$ cat config.mk
export PLATFORM = asap7
export DESIGN_NAME = param_regfile
export DESIGN_NICKNAME = d
export VERILOG_FILES = /design/src/rtl/regfile_pkg.sv /design/src/rtl/regfile_read_mux.sv /design/src/rtl/param_regfile.sv
export SDC_FILE = /design/constraint.sdc
export NUM_CORES = 1
export LEC_CHECK = 0
export BUFFER_PORTS_ARGS = -buffer_cell BUFx2_ASAP7_75t_R
export CAP_MARGIN = 10
export CORE_ASPECT_RATIO = 1.5
export CORE_MARGIN = 2
export CORE_UTILIZATION = 25
export CORNER = TC
export CTS_CLUSTER_DIAMETER = 20
export CTS_CLUSTER_SIZE = 12
export DETAILED_ROUTE_END_ITERATION = 8
export GPL_TIMING_DRIVEN = 0
export HOLD_SLACK_MARGIN = 3.0
export PLACE_DENSITY = 0.49
export SYNTH_ARGS = -nofsm -noshare
export SYNTH_HDL_FRONTEND = slang
export SYNTH_HIERARCHICAL = 1
export SYNTH_MINIMUM_KEEP_SIZE = 0
export SYNTH_SLANG_ARGS = --single-unit
$ cat constraint.sdc
# times in ps, capacitances in fF
create_clock -name CLK -period 215 [get_ports CLK]
set_input_delay 10.75 -clock CLK [delete_from_list [all_inputs] [get_ports CLK]]
set_output_delay 10.75 -clock CLK [all_outputs]
set_load 10 [all_outputs]
$ cat src/rtl/regfile_pkg.sv
// regfile_pkg
// Shared defaults and the select-width helper for the parameterised register
// file (param_regfile) and its read multiplexer (regfile_read_mux).
package regfile_pkg;

  localparam int DEFAULT_WIDTH = 16;
  localparam int DEFAULT_DEPTH = 8;

  // Ceiling log2. The loop is bounded so that it elaborates to a constant.
  function automatic int clog2(input int n);
    int r;
    r = 0;
    for (int i = 0; i < 31; i++) begin
      if ((1 << i) < n) r = i + 1;
    end
    return r;
  endfunction

endpackage

$ cat src/rtl/regfile_read_mux.sv
// regfile_read_mux
// One combinational read port of param_regfile.
// Ports:
//   sel      - read select index
//   din      - external bus, returned when sel is 0
//   mem      - flattened storage array (entry 0 is unused)
//   vld      - per-entry written flags (bit 0 is unused)
//   byp_en   - a write to this same index is in flight this cycle
//   byp_data - data of that in-flight write
//   data     - read data
//   valid    - read valid
module regfile_read_mux
  import regfile_pkg::*;
#(
  parameter int WIDTH = DEFAULT_WIDTH,
  parameter int DEPTH = DEFAULT_DEPTH,
  parameter int SELW  = clog2(DEPTH)
) (
  input  logic [SELW-1:0]             sel,
  input  logic [WIDTH-1:0]            din,
  input  logic [DEPTH-1:0][WIDTH-1:0] mem,
  input  logic [DEPTH-1:0]            vld,
  input  logic                        byp_en,
  input  logic [WIDTH-1:0]            byp_data,
  output logic [WIDTH-1:0]            data,
  output logic                        valid
);

  always_comb begin
    data  = '0;
    valid = 1'b0;
    if (byp_en) begin
      data  = byp_data;
      valid = 1'b1;
    end else if (sel == '0) begin
      data  = din;
      valid = 1'b1;
    end else begin
      data  = mem[sel];
      valid = vld[sel];
    end
  end

endmodule

$ cat src/rtl/param_regfile.sv
// param_regfile
// Register file with DEPTH-1 storage words (indices 1..DEPTH-1), one write
// port and two independent zero-latency read ports. Index 0 has no storage:
// reading it returns the external bus DIN with valid=1, writing it is a no-op.
// Optional macro: REGFILE_WRITE_BYPASS_EN forwards an in-flight write to any
// read port selecting the same index in the same cycle.
// Ports:
//   CLK          - clock, rising edge
//   RST          - asynchronous active-low reset
//   WE/DSEL/RIN  - write enable, destination index, write data
//   CLR          - synchronous clear of all words and valid flags (beats WE)
//   ASEL/BSEL    - read selects
//   DIN          - external bus for select 0
//   ABUS/BBUS    - read data
//   AVALID/BVALID- selected word written since last reset/clear
module param_regfile
  import regfile_pkg::*;
#(
  parameter  int WIDTH = DEFAULT_WIDTH,
  parameter  int DEPTH = DEFAULT_DEPTH,
  localparam int SELW  = clog2(DEPTH)
) (
  input  logic             CLK,
  input  logic             RST,
  input  logic             WE,
  input  logic [SELW-1:0]  DSEL,
  input  logic [WIDTH-1:0] RIN,
  input  logic             CLR,
  input  logic [SELW-1:0]  ASEL,
  input  logic [SELW-1:0]  BSEL,
  input  logic [WIDTH-1:0] DIN,
  output logic [WIDTH-1:0] ABUS,
  output logic [WIDTH-1:0] BBUS,
  output logic             AVALID,
  output logic             BVALID
);

  // Entry 0 is never written, so it stays at reset value and costs nothing
  // once optimised; keeping it lets the mux index directly with the select.
  logic [DEPTH-1:0][WIDTH-1:0] mem;
  logic [DEPTH-1:0]            vld;
  logic                        byp_a;
  logic                        byp_b;

  always_ff @(posedge CLK or negedge RST) begin
    if (!RST) begin
      mem <= '0;
      vld <= '0;
    end else if (CLR) begin
      mem <= '0;
      vld <= '0;
    end else if (WE && (DSEL != '0)) begin
      mem[DSEL] <= RIN;
      vld[DSEL] <= 1'b1;
    end
  end

`ifdef REGFILE_WRITE_BYPASS_EN
  logic wr_live;
  // RST is part of the term so an asserted reset never forwards a write.
  assign wr_live = RST && WE && !CLR && (DSEL != '0);
  assign byp_a   = wr_live && (ASEL == DSEL);
  assign byp_b   = wr_live && (BSEL == DSEL);
`else
  assign byp_a = 1'b0;
  assign byp_b = 1'b0;
`endif

  regfile_read_mux #(.WIDTH(WIDTH), .DEPTH(DEPTH), .SELW(SELW)) u_rd_a (
    .sel      (ASEL),
    .din      (DIN),
    .mem      (mem),
    .vld      (vld),
    .byp_en   (byp_a),
    .byp_data (RIN),
    .data     (ABUS),
    .valid    (AVALID)
  );

  regfile_read_mux #(.WIDTH(WIDTH), .DEPTH(DEPTH), .SELW(SELW)) u_rd_b (
    .sel      (BSEL),
    .din      (DIN),
    .mem      (mem),
    .vld      (vld),
    .byp_en   (byp_b),
    .byp_data (RIN),
    .data     (BBUS),
    .valid    (BVALID)
  );

endmodule

### Word-level counts from Yosys, hierarchy flattened

Cells that the tools add are included.

* add/subtract/negate cells: 0
* multiply operators: 0
* divide/modulo/power cells: 0
* order comparisons: 4
* equality and inequality tests: 0
* shift operators: 0
* muxes and demuxes: 21
* bitwise logic cells: 1
* reduce and logical (&&, ||, !) cells: 6

Operators by type and width (number)
* $mux W128: 2
* $bwmux W128: 1
* $bmux W16 S3: 2
* $mux W16: 5
* $demux W16 S3: 1
* $mux W8: 2
* $lt A3 B4 Y1 const B: 3
* $or A8 B8 Y8: 1
* $bmux W1 S3: 2
* $logic_not A3 Y1: 2
* $mux W1: 5
* $demux W1 S3: 1
* $ge A3 B1 Y1 const B: 1
* $reduce_bool A3 Y1: 1
* $logic_and A1 B1 Y1: 2
* $reduce_bool A2 Y1: 1

* register bits after elaboration: 136
* latch bits: 0
* memory bits (writable): 0
* memory bits (read-only): 0
* input bits: 45
* output and inout bits: 34
* word-level logic and storage cells: 41
* memories: 0

### Longest topological paths before layout

Gate-level depths: netlist (run 1).

* depth in word-level cells: 7
* gate-level depth with buffers: 6
* mapped depth without buffers: 5

### Cells and area by module

The synthesis (run 1) kept the hierarchy.

By module, submodules not included
* param_regfile: times used 1, cells each 600, area each 91.781 µm², seq. area each 51.555 µm²
* regfile_read_mux: times used 2, cells each 270, area each 28.402 µm², seq. area each 0.000 µm²

### Least setup slack after synthesis (run 1)

OpenSTA, ideal clock, no wires.

* path kind: flip-flop to output port
* from: register vld[7]
* to: output port AVALID
* arrival time: 187.1 ps
* data required time: 204.2 ps
* setup slack: 17.2 ps
* cell stages (with the launch flop): 6
* path buffers: 0
* path through: DFFASRHQNx1 > INVx1 > NAND2x1 > OA211x2 > OA21x2 > OAI21x1

* word-level cells in the longest chain between the ends: 3

Ends and longest elaborated chain
* from (decl): line param_regfile.sv:41 `logic [DEPTH-1:0] vld;`
* from (signal assigned): line param_regfile.sv:48 `vld <= '0;`
* from (signal assigned): line param_regfile.sv:51 `vld <= '0;`
* from (signal, indexed assignment): line param_regfile.sv:54 `vld[DSEL] <= 1'b1;`
* $bmux W1 S3: line regfile_read_mux.sv:40 `valid = vld[sel];`
* $mux W1 (not written as such): line regfile_read_mux.sv:40
* $mux W1: line regfile_read_mux.sv:35 `end else if (sel == '0) begin`
* to (decl): line param_regfile.sv:34 `output logic AVALID,`

No other way between the ends. The select of a mux whose other input is x is not followed.

### Final worst setup path (run 1)

* from: register mem[112] in the netlist's numbering
* to: output port ABUS[0]

* word-level cells in the longest chain between the ends: 3

Ends and longest elaborated chain
* from (decl): line param_regfile.sv:40 `logic [DEPTH-1:0][WIDTH-1:0] mem;`
* from (signal assigned): line param_regfile.sv:47 `mem <= '0;`
* from (signal assigned): line param_regfile.sv:50 `mem <= '0;`
* from (signal, indexed assignment): line param_regfile.sv:53 `mem[DSEL] <= RIN;`
* $bmux W16 S3: line regfile_read_mux.sv:39 `data = mem[sel];`
* $mux W16 (not written as such): line regfile_read_mux.sv:39
* $mux W16: line regfile_read_mux.sv:35
* to (decl): line param_regfile.sv:32 `output logic [WIDTH-1:0] ABUS,`

No other way between the ends. The select of a mux whose other input is x is not followed.

==> impl_metrics.json, run 1 <==
{
  "outcome": "finished, violations left",
  "violations": "setup timing",
  "grt_pass1_vias": 9691,
  "area_growth_pct": 22.0,
  "vias": 10895,
  "hold_path_class": "input pin to register",
  "cp-end-kind": "output pin",
  "wl_m3_um": 2640,
  "drtIter0Drc": 143,
  "drv_slew": 0,
  "irDropWorstVdd_mv": 5.78,
  "setup.worst_path.end": "ABUS[0]",
  "drc": 0,
  "rrSetupSlack_ps": 57,
  "fin_setup_tns_ps": -2441,
  "crit_path_start_kind": "register",
  "fp-row-count": 106,
  "dpl_cell_area_sq_um": 158,
  "clock_tree.buffer_depth": 2,
  "num_antenna_cells": 0,
  "cts_tree": "built",
  "syn-cell-area_sq_um": 140,
  "timing.rr.end": "mem[111]",
  "grt_max_degree": 44,
  "p_leak_nw": 140,
  "period_needed_ps": 294,
  "drive_gt1_share_pct": 38.9,
  "setup_violations": 34,
  "power_density_nw_per_um2": 11100,
  "io_pins": 79,
  "die_height_um": 33.0,
  "crit_path_start": "mem[112]",
  "htree_levels": 4,
  "wl_m2_um": 1640,
  "whs_path_depth": 4,
  "setup_ws_ps": -79.4,
  "cts_sinks": 119,
  "synth_warnings": 34,
  "arrival_ps": 284,
  "clock.fmax_mhz": 3400,
  "clk_pin_slew_ps": 13,
  "cts_made_buffers": 17,
  "reg2reg_from": "mem[111]",
  "grt_pass1_wl_um": 6620,
  "hold_violations": 0,
  "max_slew.worst_pin.slew_ps": 177,
  "dr_wl_m4_um": 276,
  "die-area_sq_um": 768,
  "die_w_um": 23.3,
  "relSlewSlack_pct": 44.7,
  "finalClockSkew_ps": 0,
  "syn_inst": 1088,
  "hold_path_startpoint": "RIN[15]",
  "clk_latency_ps": 80,
  "utilization_pct": 31.0,
  "fin_nets": 1401,
  "wl_per_cell_um": 2.97,
  "syn_avg_cell_area_sq_um": 0.129,
  "finalCritPeriodShare_pct": 137,
  "crit_required_ps": 204,
  "core_sq_um": 550,
  "path_class": "register to output pin",
  "cp_max_fo": 2,
  "wirelength_um": 4700,
  "ctsRootBufferMaster": "BUFx8",
  "dr.pass1.iters": 4,
  "dp.final_hpwl_um": 3620,
  "cap_violations": 0,
  "io_buffers": 70,
  "place_congestion": 0.597,
  "drtAntennaViolNets": 0,
  "total_power_mw": 1.89,
  "overflow": 0,
  "reg2regPathDepth": 4,
  "stdcell_area_sq_um": 171,
  "grt_use_total_pct": 7.35,
  "rsz0062_at_grt": "true",
  "start_util_pct": 25.4,
  "via_per_inst": 6.89
}
==> state kept, by name (all words and copies together) (netlist names) <==
| register | count |
|---|---|
| mem | 112 |
| vld | 7 |
==> through the flow <==
stage | std cells | hold WS (ps) | setup slack (ps)
floorplan | 1221 | -10.4 | 17.2
global placement | 1503 | 65.4 | -34.5
detailed placement | 1505 | 32.0 | -18.5
CTS | 1581 | 3.37 | -84.7
global route | 1581 | 4.29 | -90.0
finish | 1581 | 6.89 | -79.4
==> routing by layer <==
layer / part of all wire [%] / vias up / global-route usage (%)
M2: 35 / 6301 / 14.6
M6: 0 / 0 / 0
M4: 5.9 / 91 / 1.31
M1: - / 3981 / -
M5: 3.0 / 2 / 1.86
M7: 0 / - / 0
M3: 56 / 520 / 17.3
==> worst min path at each step <==
stage / to / slack (ps)
after floorplan: mem[100] / -10
after global placement: mem[111] / 65
after detailed placement: mem[31] / 32
after CTS: mem[127] / 3
after global routing: mem[127] / 4
final: mem[127] / 7
==> what timing repair did <==
| item | CTS | global route |
|---|---|---|
| pin swaps | 38 | 16 |
| gates resized for setup | 125 | 2 |
| endpoints found under the hold margin | 147 | 0 |
| setup endpoints to repair | 34 | 34 |
| hold buffers | 40 | 0 |
| setup buffers | 4 | 0 |
==> cells in the final DEF (no fill, tap or decap), types with 5 or more instances in the layout <==
cell type,n
AND2x2,40
AND4x2,6
AO21x1,8
AO31x2,32
AOI21x1,60
BUFx12f,5
BUFx16f,16
BUFx2,95
BUFx3,18
BUFx6f,76
DFFASRHQNx1,119
INVx1,165
INVx2,30
INVx3,8
INVx5,6
NAND2x1,88
OA211x2,66
OA21x2,11
OAI21x1,174
OR2x2,61
OR3x1,83
OR3x2,33
TIEHIx1,119
TIELOx1,16
==> where the power goes <==
group / switching [mW] / total, mW / internal (mW)
sequential: 0.00909 / 0.400 / 0.391
clock: 0.361 / 0.922 / 0.561
combinational: 0.346 / 0.565 / 0.219
==> worst max-delay path, cell delays in order, from the launching register on <==
cell	delay [ps]
DFFASRHQNx1	66
INVx2	16
NAND2x1	9
OA211x2	36
AOI21x1	22
AO31x2	28
BUFx6f	22
==> layout make-up <==
type	count	area (sq um)
timing repair buffer	116	11.8
multi-input combinational	683	75.0
tie	135	5.90
buffer	84	10.6
sequential	119	45.1
clock inverter	14	1.25
tap	212	6.18
clock buffer	18	5.38
fill	2571	380
inverter	200	9.37
No activity file was read; power rests on OpenSTA's default activity.
==> run 2: changes to the inputs <==
--- a/config.mk
+++ b/config.mk
@@ -14,7 +14,7 @@
 export CTS_CLUSTER_DIAMETER = 20
 export CTS_CLUSTER_SIZE = 12
 export DETAILED_ROUTE_END_ITERATION = 8
-export GPL_TIMING_DRIVEN = 0
+export GPL_TIMING_DRIVEN = 1
 export HOLD_SLACK_MARGIN = 3.0
 export PLACE_DENSITY = 0.49
 export SYNTH_ARGS = -nofsm -noshare
==> run 2 against run 1 <==
The flow still finishes with violations (setup timing). Maximum frequency up 2.1%. Hold slack worse by 1.2 ps. Clock-buffer cell count up 9. Largest cell class unchanged.
==> impl_metrics.json, run 2 (synthesized netlist as in run 1, its figures left out) <==
{
  "outcome": "finished, violations left",
  "violations": "setup timing",
  "power_density_nw_per_um2": 11600,
  "drtIter0Drc": 179,
  "drtAntennaViolNets": 0,
  "pre_cts_slack_ps": -5.29,
  "period_needed_ps": 288,
  "dp.final_hpwl_um": 2950,
  "clockPowerShare_pct": 51.8,
  "drv_slew": 0,
  "cap_violations": 0,
  "cts_tree": "built",
  "reg2regPathDepth": 4,
  "clk_pin_slew_ps": 12,
  "hold_violations": 0,
  "relSlewSlack_pct": 63.0,
  "final_common_cell": "OAI21x1",
  "hold_path_class": "input pin to register",
  "die-area_sq_um": 768,
  "die_w_um": 23.3,
  "vias": 10610,
  "die_height_um": 33.0,
  "crit_required_ps": 204,
  "cp-end-kind": "output pin",
  "wl_per_cell_um": 2.74,
  "final_cell_count_no_fill": 1565,
  "setup_violations": 34,
  "placed_cells": 1483,
  "num_antenna_cells": 0,
  "grt_use_total_pct": 6.74,
  "dpl_cell_area_sq_um": 153,
  "fp-row-count": 106,
  "power_frac_comb_pct": 27.6,
  "area_growth_pct": 19.9,
  "rsz0062_at_grt": "true",
  "grt_pass1_wl_um": 6170,
  "whs_path_depth": 4,
  "switching_power_mw": 0.665,
  "htree_levels": 4,
  "cts_made_buffers": 17,
  "io_buffers": 78,
  "place_congestion": 0.571,
  "overflow": 0,
  "stdcell_area_sq_um": 168,
  "cts_sinks": 119,
  "io_pins": 79,
  "core_sq_um": 550,
  "clk_latency_ps": 77,
  "wirelength_um": 4290,
  "top_register": "mem",
  "reg_top3": "mem: 112 flops, vld: 7 flops",
  "rrSetupSlack_ps": 50,
  "grt_pass1_vias": 9523,
  "start_util_pct": 25.4,
  "ctsRootBufferMaster": "BUFx8",
  "drc": 0,
  "grt_max_degree": 49,
  "irDropWorstVdd_mv": 5.12,
  "path_class": "register to output pin",
  "drive_gt1_share_pct": 38.8,
  "largest_reg_flops": 112,
  "p_leak_nw": 135,
  "total_power_mw": 1.94,
  "finalClockSkew_ps": 0,
  "max_slew.worst_pin.slew_ps": 118,
  "fin_nets": 1386,
  "clock.fmax_mhz": 3470,
  "layout_common_cells": "OAI21x1 (174), INVx1 (157), DFFASRHQNx1 (119), TIEHIx1 (119), NAND2x1 (88)",
  "via_per_inst": 6.78,
  "arrival_ps": 278,
  "swShare_pct": 34.3,
  "dr.pass1.iters": 4,
  "finalCritPeriodShare_pct": 134,
  "pwr-share-seq_pct": 20.6,
  "cp_max_fo": 2,
  "clock_tree.buffer_depth": 2,
  "internal-power_mw": 1.27,
  "crit_path_start_kind": "register",
  "setup_ws_ps": -73.5
}
run 2: power by group through the flow:
stage	combinational [mW]	sequential, mW	clock (mW)
floorplan	0.397	0.406	0
global placement	0.486	0.407	0
CTS	0.533	0.400	1.02
finish	0.535	0.400	1.00
global route	0.556	0.401	1.04
detailed placement	0.487	0.407	0
run 2: worst paths after layout:
path	from	to
worst max-delay path	mem[18]	BBUS[2]
worst min-delay path	DSEL[0]	mem[111]
max in group asynchronous	RST	mem[35]
min in group asynchronous	RST	mem[73]
worst min register to register	mem[55]	mem[55]
worst max register to register	mem[26]	mem[26]
run 2: repair_timing:
action / in CTS / in global routing
gates resized for setup: 117 / 18
cloned: 0 / 0
hold endpoints to repair: 232 / 0
setup buffers: 15 / 3
hold buffers: 33 / 0
endpoints found under the setup margin: 34 / 34
pin swaps: 36 / 34
run 2: layout make-up:
cell class                      instances  area (sq um)
Clock buffer                           27          6.97
Timing Repair Buffer                  185          18.7
Multi-Input combinational cell        683          75.0
Sequential cell                       119          45.1
Tap cell                              212          6.18
Tie cell                              135          5.90
Clock inverter                          4         0.335
Inverter                              200          9.49
Fill cell                            2541           382
run 2: critical path, cell delays in order, from the launching register on:
cell	delay, ps
DFFASRHQNx1	66
INVx2	17
NAND2x1	9
OA211x2	39
AOI21x1	15
AO31x2	27
BUFx6f	24
run 2: per-layer routing:
layer / GRT usage (%) / wire, um / up-vias
M6: 0 / 0 / 0
M4: 1.11 / 254 / 88
M1: - / - / 3950
M2: 13.0 / 1430 / 6069
M5: 1.93 / 148 / 0
M3: 16.1 / 2460 / 503
M7: 0 / 0 / -
run 2: per-stage QoR:
stage	hold WS (ps)	TNS (ps)	util (%)
5_1_grt	6.51	-2614	30.5
2_1_floorplan	-10.4	0	-
6_report	5.69	-2286	30.5
3_3_place_gp	21.4	-27.5	27.9
3_5_place_dp	21.7	-33.8	27.9
4_1_cts	3.36	-2446	30.4
==> run 3: changes to the inputs <==
--- a/config.mk
+++ b/config.mk
@@ -17,6 +17,8 @@
 export GPL_TIMING_DRIVEN = 1
 export HOLD_SLACK_MARGIN = 3.0
 export PLACE_DENSITY = 0.49
+export SETUP_SLACK_MARGIN = 50.0
+export SLEW_MARGIN = 20
 export SYNTH_ARGS = -nofsm -noshare
 export SYNTH_HDL_FRONTEND = slang
 export SYNTH_HIERARCHICAL = 1
==> run 3 against run 2 <==
The run still ends with setup timing unresolved. Clock skew is the same. First-iteration DRC count decreased by 13%. Routed wire length down 2.9%. Global-route usage down 0.19 points. Combinational power shrank 2%. Critical endpoint is now ABUS[8].
==> impl_metrics.json, run 3 (synthesized netlist as in run 1, its figures left out) <==
{
  "drc": 0,
  "clk_pin_slew_ps": 12,
  "setup.worst_path.end": "ABUS[8]",
  "top_register": "mem",
  "violations": "setup timing",
  "area_growth_pct": 18.2,
  "place_congestion": 0.544,
  "via_per_inst": 6.81,
  "stdcell_area_sq_um": 165,
  "io_buffers": 78,
  "drtIter0Drc": 156,
  "hold_ws_ps": 6.18,
  "crit_path_start": "mem[24]",
  "fp-row-count": 106,
  "crit_required_ps": 204,
  "setup_ws_ps": -74.6,
  "fillers": 2564,
  "cts_sinks": 119,
  "grt_pass1_wl_um": 6030,
  "pre_cts_slack_ps": -13.8,
  "die-area_sq_um": 768,
  "path_class": "register to output pin",
  "drv_slew": 0,
  "cp_max_fo": 2,
  "dr.pass1.iters": 4,
  "rrSetupSlack_ps": 50,
  "clock_tree.buffer_depth": 2,
  "dpl_cell_area_sq_um": 152,
  "wirelength_um": 4170,
  "cp-end-kind": "output pin",
  "final_common_cell": "OAI21x1",
  "cap_violations": 0,
  "crit_path_start_kind": "register",
  "finalCritPeriodShare_pct": 135,
  "fin_nets": 1363,
  "largest_reg_flops": 112,
  "grt_max_degree": 58,
  "period_needed_ps": 290,
  "htree_levels": 4,
  "timing.rr.end": "mem[125]",
  "fin_setup_tns_ps": -2259,
  "layout_common_cells": "OAI21x1 (174), INVx1 (158), DFFASRHQNx1 (119), TIEHIx1 (119), NAND2x1 (88)",
  "power_density_nw_per_um2": 11600,
  "ctsRootBufferMaster": "BUFx8",
  "finalClockSkew_ps": 0,
  "arrival_ps": 279,
  "reg2reg_from": "mem[125]",
  "regArea_sq_um": 45.1,
  "clock.fmax_mhz": 3450,
  "utilization_pct": 30.0,
  "multi_input_area_sq_um": 75.0,
  "start_util_pct": 25.4,
  "setup_violations": 34,
  "dp.final_hpwl_um": 2860,
  "io_pins": 79,
  "reg_top3": "mem: 112 flops, vld: 7 flops",
  "die_height_um": 33.0,
  "core_sq_um": 550,
  "hold_path_startpoint": "RIN[6]",
  "overflow": 0,
  "reg2regPathDepth": 4,
  "hold_violations": 0,
  "irDropWorstVdd_mv": 6.35,
  "clk_latency_ps": 78,
  "hold_path_class": "input pin to register",
  "drive_gt1_share_pct": 37.6,
  "max_slew.worst_pin.slew_ps": 127,
  "rsz0062_at_grt": "true",
  "num_antenna_cells": 0,
  "drtAntennaViolNets": 0,
  "grt_use_total_pct": 6.55,
  "p_leak_nw": 131,
  "cts_made_buffers": 17,
  "wl_per_cell_um": 2.70,
  "relSlewSlack_pct": 60.2,
  "grt_pass1_vias": 9697,
  "vias": 10501,
  "die_w_um": 23.3,
  "cts_tree": "built",
  "outcome": "finished, violations left"
}
-- run 3: cell types whose count changed in the layout (fill, tap and decap cells not counted), sizes merged --
cell and delta:
BUF -25, INV +1
-- run 3: cell type report --
cell class,instances,area share (%)
Timing Repair Buffer,162,9.93
Sequential cell,119,27.3
Clock inverter,5,0.229
Inverter,200,5.73
Tie cell,135,3.57
Multi-Input combinational cell,683,45.4
Clock buffer,25,4.13
Tap cell,212,3.74
-- run 3: repair_timing --
item                       in CTS  in global routing
setup endpoints to repair      34                 34
hold buffers                   29                  0
hold endpoints to repair      231                  0
pin swaps                      31                 10
setup buffers                   6                  3
resized for setup             128                  3
gates cloned                    0                  0
-- run 3: worst max-delay path, cell delays in order, from the launching register on --
cell	delay [ps]
DFFASRHQNx1	65
INVx2	16
NAND2x1	13
OA211x2	39
AOI21x1	16
AO31x2	26
BUFx6f	22
-- run 3: how the worst min path moves through the flow --
| stage | slack, ps | end | cells after the start |
|---|---|---|---|
| global route | 5 | mem[59] | 4 |
| finish | 6 | mem[118] | 4 |
| detailed placement | 8 | mem[42] | 1 |
| CTS | 3 | mem[98] | 4 |
| global placement | 8 | mem[42] | 1 |
| floorplan | -10 | mem[100] | 0 |
-- run 3: through the flow --
stage                     std cells  power (mW)
final                          1541        1.92
after global routing           1541        1.98
after CTS                      1538        1.93
after detailed placement       1473       0.889
after global placement         1473       0.889
after floorplan                1221       0.805
-- run 3: routing by layer --
metal  global-route usage, %  vias to the layer above  routed length (um)
M7                         0                        -                   0
M4                      1.27                       72                 229
M5                      1.67                        0                 118
M6                         0                        0                   0
M3                      15.8                      471                2400
M2                      12.5                     6055                1420
M1                         -                     3903                   -
-- run 3: report_power, final --
part	internal, mW	switching [mW]
combinational	0.198	0.327
clock	0.671	0.320
sequential	0.392	0.00879
